===== src/rtl/instr_decode_ctrl.sv =====
// Decode-stage controller: latches fetched instructions, decodes them for execute,
// redirects fetch on taken jumps/branches and inserts one bubble per load-use hazard.
module instr_decode_ctrl #(
  parameter int ADDR_W = 16,
  parameter int INS_W  = 32
) (
  input  logic              clk,
  input  logic              reset,
  input  logic [INS_W-1:0]  ins,
  input  logic [ADDR_W-1:0] current_address,
  input  logic              zero_flag,
  output logic [ADDR_W-1:0] jmp_loc,
  output logic              pc_mux_sel,
  output logic              stall,
  output logic              stall_pm,
  output logic              d_valid,
  output logic [5:0]        d_opcode,
  output logic [4:0]        d_rd,
  output logic [4:0]        d_rs1,
  output logic [4:0]        d_rs2,
  output logic [15:0]       d_imm,
  output logic [ADDR_W-1:0] d_pc
);

  localparam logic [5:0] OP_NOP   = 6'h00;
  localparam logic [5:0] OP_ALU   = 6'h01;
  localparam logic [5:0] OP_ALUI  = 6'h02;
  localparam logic [5:0] OP_LOAD  = 6'h10;
  localparam logic [5:0] OP_STORE = 6'h11;
  localparam logic [5:0] OP_JMP   = 6'h20;
  localparam logic [5:0] OP_BZ    = 6'h21;
  localparam logic [5:0] OP_HALT  = 6'h3F;

  typedef enum logic {RUN, HALTED} state_t;

  state_t            state, state_next;
  logic [INS_W-1:0]  ir;
  logic [ADDR_W-1:0] ir_pc;
  logic              ir_valid;

  logic [5:0]  ir_op;
  logic [4:0]  ir_rd, ir_rs1, ir_rs2;
  logic [15:0] ir_imm;
  logic [5:0]  dec_opcode;
  logic        src_match, hazard, is_branch, taken, halt_req, hold;

  assign ir_op  = ir[31:26];
  assign ir_rd  = ir[25:21];
  assign ir_rs1 = ir[20:16];
  assign ir_rs2 = ir[15:11];
  assign ir_imm = ir[15:0];

  // Only the registers an opcode actually reads can create a load-use hazard.
  always_comb begin
    src_match = 1'b0;
    case (ir_op)
      OP_ALU:           src_match = (ir_rs1 == d_rd) || (ir_rs2 == d_rd);
      OP_ALUI, OP_LOAD: src_match = (ir_rs1 == d_rd);
      OP_STORE:         src_match = (ir_rs1 == d_rd) || (ir_rd == d_rd);
      default:          src_match = 1'b0;
    endcase
  end

  always_comb begin
    dec_opcode = OP_NOP;
    if (ir_op inside {OP_NOP, OP_ALU, OP_ALUI, OP_LOAD, OP_STORE, OP_JMP, OP_BZ, OP_HALT})
      dec_opcode = ir_op;
  end

  always_comb begin
    hazard    = (state == RUN) && d_valid && (d_opcode == OP_LOAD) && (d_rd != 5'd0)
                && ir_valid && src_match;
    is_branch = ir_valid && ((ir_op == OP_JMP) || (ir_op == OP_BZ));
    taken     = (state == RUN) && !hazard && ir_valid
                && ((ir_op == OP_JMP) || ((ir_op == OP_BZ) && zero_flag));
    halt_req  = (state == RUN) && !hazard && ir_valid && (ir_op == OP_HALT);
    hold      = (state == HALTED) || hazard;
  end

  always_ff @(posedge clk) begin
    if (reset) state <= RUN;
    else       state <= state_next;
  end

  always_comb begin
    state_next = state;
    if (halt_req) state_next = HALTED;
  end

  // Reset gates the control outputs so fetch is never redirected or held while clearing.
  always_comb begin
    jmp_loc    = '0;
    pc_mux_sel = 1'b0;
    stall      = 1'b0;
    stall_pm   = 1'b0;
    if (!reset) begin
      if (is_branch) jmp_loc = ADDR_W'(ir_imm);
      pc_mux_sel = taken;
      stall      = hold;
      stall_pm   = hold;
    end
  end

  always_ff @(posedge clk) begin
    if (reset) begin
      ir       <= '0;
      ir_pc    <= '0;
      ir_valid <= 1'b0;
      d_valid  <= 1'b0;
      d_opcode <= '0;
      d_rd     <= '0;
      d_rs1    <= '0;
      d_rs2    <= '0;
      d_imm    <= '0;
      d_pc     <= '0;
    end else if (hold) begin
      d_valid  <= 1'b0;
      d_opcode <= '0;
      d_rd     <= '0;
      d_rs1    <= '0;
      d_rs2    <= '0;
      d_imm    <= '0;
      d_pc     <= '0;
    end else begin
      ir       <= ins;
      ir_pc    <= current_address;
      ir_valid <= ~taken;
      if (ir_valid) begin
        d_valid  <= 1'b1;
        d_opcode <= dec_opcode;
        d_rd     <= ir_rd;
        d_rs1    <= ir_rs1;
        d_rs2    <= ir_rs2;
        d_imm    <= ir_imm;
        d_pc     <= ir_pc;
      end else begin
        d_valid  <= 1'b0;
        d_opcode <= '0;
        d_rd     <= '0;
        d_rs1    <= '0;
        d_rs2    <= '0;
        d_imm    <= '0;
        d_pc     <= '0;
      end
    end
  end

endmodule


===== config.mk =====
export PLATFORM = asap7
export DESIGN_NAME = instr_decode_ctrl
export DESIGN_NICKNAME = d
export VERILOG_FILES = /design/src/rtl/instr_decode_ctrl.sv
export SDC_FILE = /design/constraint.sdc
export NUM_CORES = 1
export LEC_CHECK = 0
export ABC_AREA = 1
export ABC_CLOCK_PERIOD_IN_PS = 980
export BUFFER_PORTS_ARGS = -buffer_cell BUFx4_ASAP7_75t_R
export CAP_MARGIN = 20
export CORE_ASPECT_RATIO = 2
export CORE_MARGIN = 3
export CORE_UTILIZATION = 30
export CORNER = WC
export CTS_CLUSTER_SIZE = 20
export DETAILED_ROUTE_END_ITERATION = 10
export GPL_TIMING_DRIVEN = 1
export PLACE_DENSITY = 0.51
export SLEW_MARGIN = 20
export SYNTH_ARGS = -nofsm -noshare
export SYNTH_HDL_FRONTEND = slang
export SYNTH_SLANG_ARGS = --single-unit
export TNS_END_PERCENT = 5

===== constraint.sdc =====
# times in ps, capacitances in fF
create_clock -name clk -period 980 [get_ports clk]
set_input_delay 147 -clock clk [delete_from_list [all_inputs] [get_ports clk]]
set_output_delay 147 -clock clk [all_outputs]
set_load 3 [all_outputs]

==> out/qor_table.md <==
| Parameter | Reported | Unit |
| --- | --- | --- |
| Run status | finished clean | - |
| Final Hold Viols | 0 | - |
| Total negative setup slack | 0 | ps |
| Pin slew with the least headroom to its limit | 214 | ps |
| Clock tree from TritonCTS | built | - |
| Clock Path Buffers | 2 | - |
| Clock Root Buffer | BUFx8_ASAP7_75t_R | - |
| M4 capacity usage during global routing | 3.01 | % |
| Total Die Area | 463 | um^2 |
| DR pass1 iterations | 4 | - |
| Net count after synthesis | 577 | - |
| Total CTS buffers | 9 | - |
| Unrepaired setup endpoints after global routing | no | - |
| Post-cts hold buffer count | 0 | - |
| Worst reg2reg startpoint | ir[31] | - |
| Number of standard cells in the final layout excluding fillers | 798 | - |
| Skew-Pair Late Insertion Delay | 81 | ps |
| Worst min-delay path category | reg -> reg | - |
| Final setup violation count | 0 | - |
| Cell area after synthesis | 69.9 | um^2 |
| Total routed wirelength | 1750 | um |
| Via count of the first global-routing pass | 4281 | - |
| Fraction of layout cells with a size suffix above 1 | 35.0 | % |
| Routed wire length per instance | 2.19 | um |
| Hold Path Origin | ir_pc[1] | - |
| Endpoint class of the critical path | output pin | - |
| PD cells | 2210 | nW/um^2 |
| Combined global-route utilization of all metal layers | 4.65 | % |
| Kind of critical path | reg -> out | - |
| Die Height | 27.6 | um |
| Max-slew headroom at the worst pin | 33.0 | % |
| Number of cells on the worst hold path | 1 | - |
| Filler Cell Count | 1157 | - |
| Most frequently used flop master after synthesis | DFFHQNx1_ASAP7_75t_R | - |
| Top cell type by total area after synthesis | DFFHQNx1_ASAP7_75t_R | - |
| Largest net degree at the start of global routing | 33 | - |
| Number of maximum-capacitance constraint violations | 0 | - |
| Top-count cell post-synth | INVx1_ASAP7_75t_R | - |
| GR Util M3 | 8.61 | % |
| Effective utilization at floorplan | 30.5 | % |
| Number of cells on the worst reg-to-reg path | 13 | - |
| Via density | 5.50 | - |
| Routability congestion estimate | 0.615 | - |
| Final core utilization | 37.9 | % |
| Post-synthesis average cell area | 0.133 | um^2 |
| Global-route M2 utilization | 8.84 | % |
| Number of flip-flops and latches in the synthesized netlist | 99 | - |
| Leading cell types by total area after synthesis | DFFHQNx1_ASAP7_75t_R, AOI21x1_ASAP7_75t_R, OAI21x1_ASAP7_75t_R | - |
| Area share of the leading cell type in the synthesized netlist | 41.3 | % |
| Violation count after the first detailed-route iteration | 56 | - |
| Endpoint required time on the critical path | 833 | ps |
| Number of buffers inserted to repair setup after CTS | 0 | - |
| Yosys warning count | 1 | - |
| Floorplan row count | 79 | - |
| Wire length of the first global-routing pass | 2630 | um |
| Worst-case setup margin in the final layout | 87.7 | ps |
| Shortest period the worst path allows | 892 | ps |
| Setup slack at placement | 172 | ps |
| Worst vdd rail ir drop | 1.25 | mV |
| Residual DRC count | 0 | - |
| Clock net sink count | 99 | - |
| Worst R2R Setup Slack | 171 | ps |
| Antenna diode count | 0 | - |
| CTS H-Tree Depth | 3 | - |
| Total half-perimeter wirelength after legalization and detailed placement | 1440 | um |
| Post-synthesis cell count | 526 | - |
| Post-DRT Antenna Nets | 0 | - |
| Via count | 4390 | - |
| I/O Pins | 124 | - |
| Async S/R FF share, synth | 0 | % |
| Final slew viol count | 0 | - |
| Worst clock skew on the final layout | 5.74 | ps |
| Top achievable clock speed | 1120 | MHz |
| # resized after CTS | 0 | - |
| Core box area | 229 | um^2 |
| Terminating pin of the worst hold path | d_pc[1] | - |
| Worst Path Max Fanout | 11 | - |
| Reg-to-Reg End | d_rs1[2] | - |
| Global-route layer with the greatest usage | M2 | - |
| Total number of nets in the final design | 686 | - |
| Final worst path period share | 91.0 | % |
| Top cell types by occurrence after synthesis | INVx1_ASAP7_75t_R, DFFHQNx1_ASAP7_75t_R, AOI21x1_ASAP7_75t_R, OAI21x1_ASAP7_75t_R, NAND2x1_ASAP7_75t_R | - |
| Clock-pin slew on the worst setup and hold paths | 30 | ps |
| Buffers on Ports | 123 | - |
| Chip width | 16.8 | um |
| Share of synthesized area occupied by flip-flops and latches | 41.3 | % |
| Leakage | 1130 | nW |
| Crit start category | flip-flop | - |
| Placed instance count | 782 | - |
| Number of different library cells in the post-synthesis netlist | 28 | - |
| Aggregate global routing overflow | 0 | - |
| Data arrival, critical path | 745 | ps |
| Area growth from synthesis to final layout | 24.4 | % |
-- cell type report --
cell class              instances  area (um^2)  share of cell area, %
multi-input cells             288         32.9                   37.8
clock inverters                 5        0.773                  0.889
well taps                     158         4.61                   5.30
clock buffers                  11         1.76                   2.03
flip-flops and latches         99         28.9                   33.2
repair buffers                132         13.3                   15.3
inverters                     105         4.75                   5.47
-- cells by family (layout without fill, tap and decap cells) --
family	count (synthesis)	count (layout)	synth area share, %
AND/OR/NAND/NOR	158	158	25.3
buffers and inverters	139	253	11.7
AO/OA/AOI/OAI	129	129	21.5
flip-flops	99	99	41.3
XOR/XNOR	1	1	0.229
-- layer usage --
metal | vias to the layer above | routed length, um
M1 | 1826 | -
M2 | 2294 | 631
M3 | 204 | 788
M4 | 66 | 207
M5 | 0 | 122
M6 | 0 | 0
M7 | - | 0
-- power by group --
group | leakage [nW] | internal [W] | switching (W) | total, W
clock network | 42.3 | 0.0000297 | 0.0000350 | 0.0000647
logic | 816 | 0.0000119 | 0.0000141 | 0.0000268
registers | 271 | 0.0000971 | 0.00000365 | 0.000101
-- per-stage QoR --
step,power [W],hold WS (ps),area [um^2]
floorplan,0.000123,78.4,69.9
global placement,0.000131,80.9,84.4
detailed placement,0.000132,82.6,84.4
CTS,0.000194,79.3,87.0
global route,0.000199,83.5,87.0
finish,0.000193,78.0,87.0
-- cells in the final DEF, fill, tap and decap left out, drive strengths merged, types with 4 or more instances in the layout --
cell type	instances
NOR3	4
AOI21	59
DFFHQN	99
AND2	20
NAND2	56
BUF	143
AOI22	4
INV	109
NOR2	59
NAND3	10
OAI21	59
-- sequential cells by signal (all words and copies together), names as in the netlist --
signal	count
d_imm	11
d_pc	16
ir	32
d_rd	5
d_valid	1
d_opcode	6
ir_valid	1
state	1
d_rs2	5
ir_pc	16
d_rs1	5
-- critical path, cell delays in order (launching register included) --
cell and delay [ps]:
DFFHQNx1_ASAP7_75t_R 101, INVx3_ASAP7_75t_R 30, NOR2x1_ASAP7_75t_R 92, INVx2_ASAP7_75t_R 74, OAI21x1_ASAP7_75t_R 48, NAND2x1_ASAP7_75t_R 23, OAI21x1_ASAP7_75t_R 22, NOR2x1_ASAP7_75t_R 31
NAND2x1_ASAP7_75t_R 26, OAI21x1_ASAP7_75t_R 18, AOI21x1_ASAP7_75t_R 87, NOR2x1_ASAP7_75t_R 49, BUFx4_ASAP7_75t_R 57
-- worst max path at each step --
stage                       end   start  slack [ps]
finish                 stall_pm  ir[31]          88
global route           stall_pm  ir[31]          51
CTS                    stall_pm  ir[31]          83
detailed placement  d_opcode[3]  ir[31]         172
global placement    d_opcode[4]  ir[31]         186
floorplan              stall_pm  ir[26]         283
No activity file was read; power rests on OpenSTA's default activity.
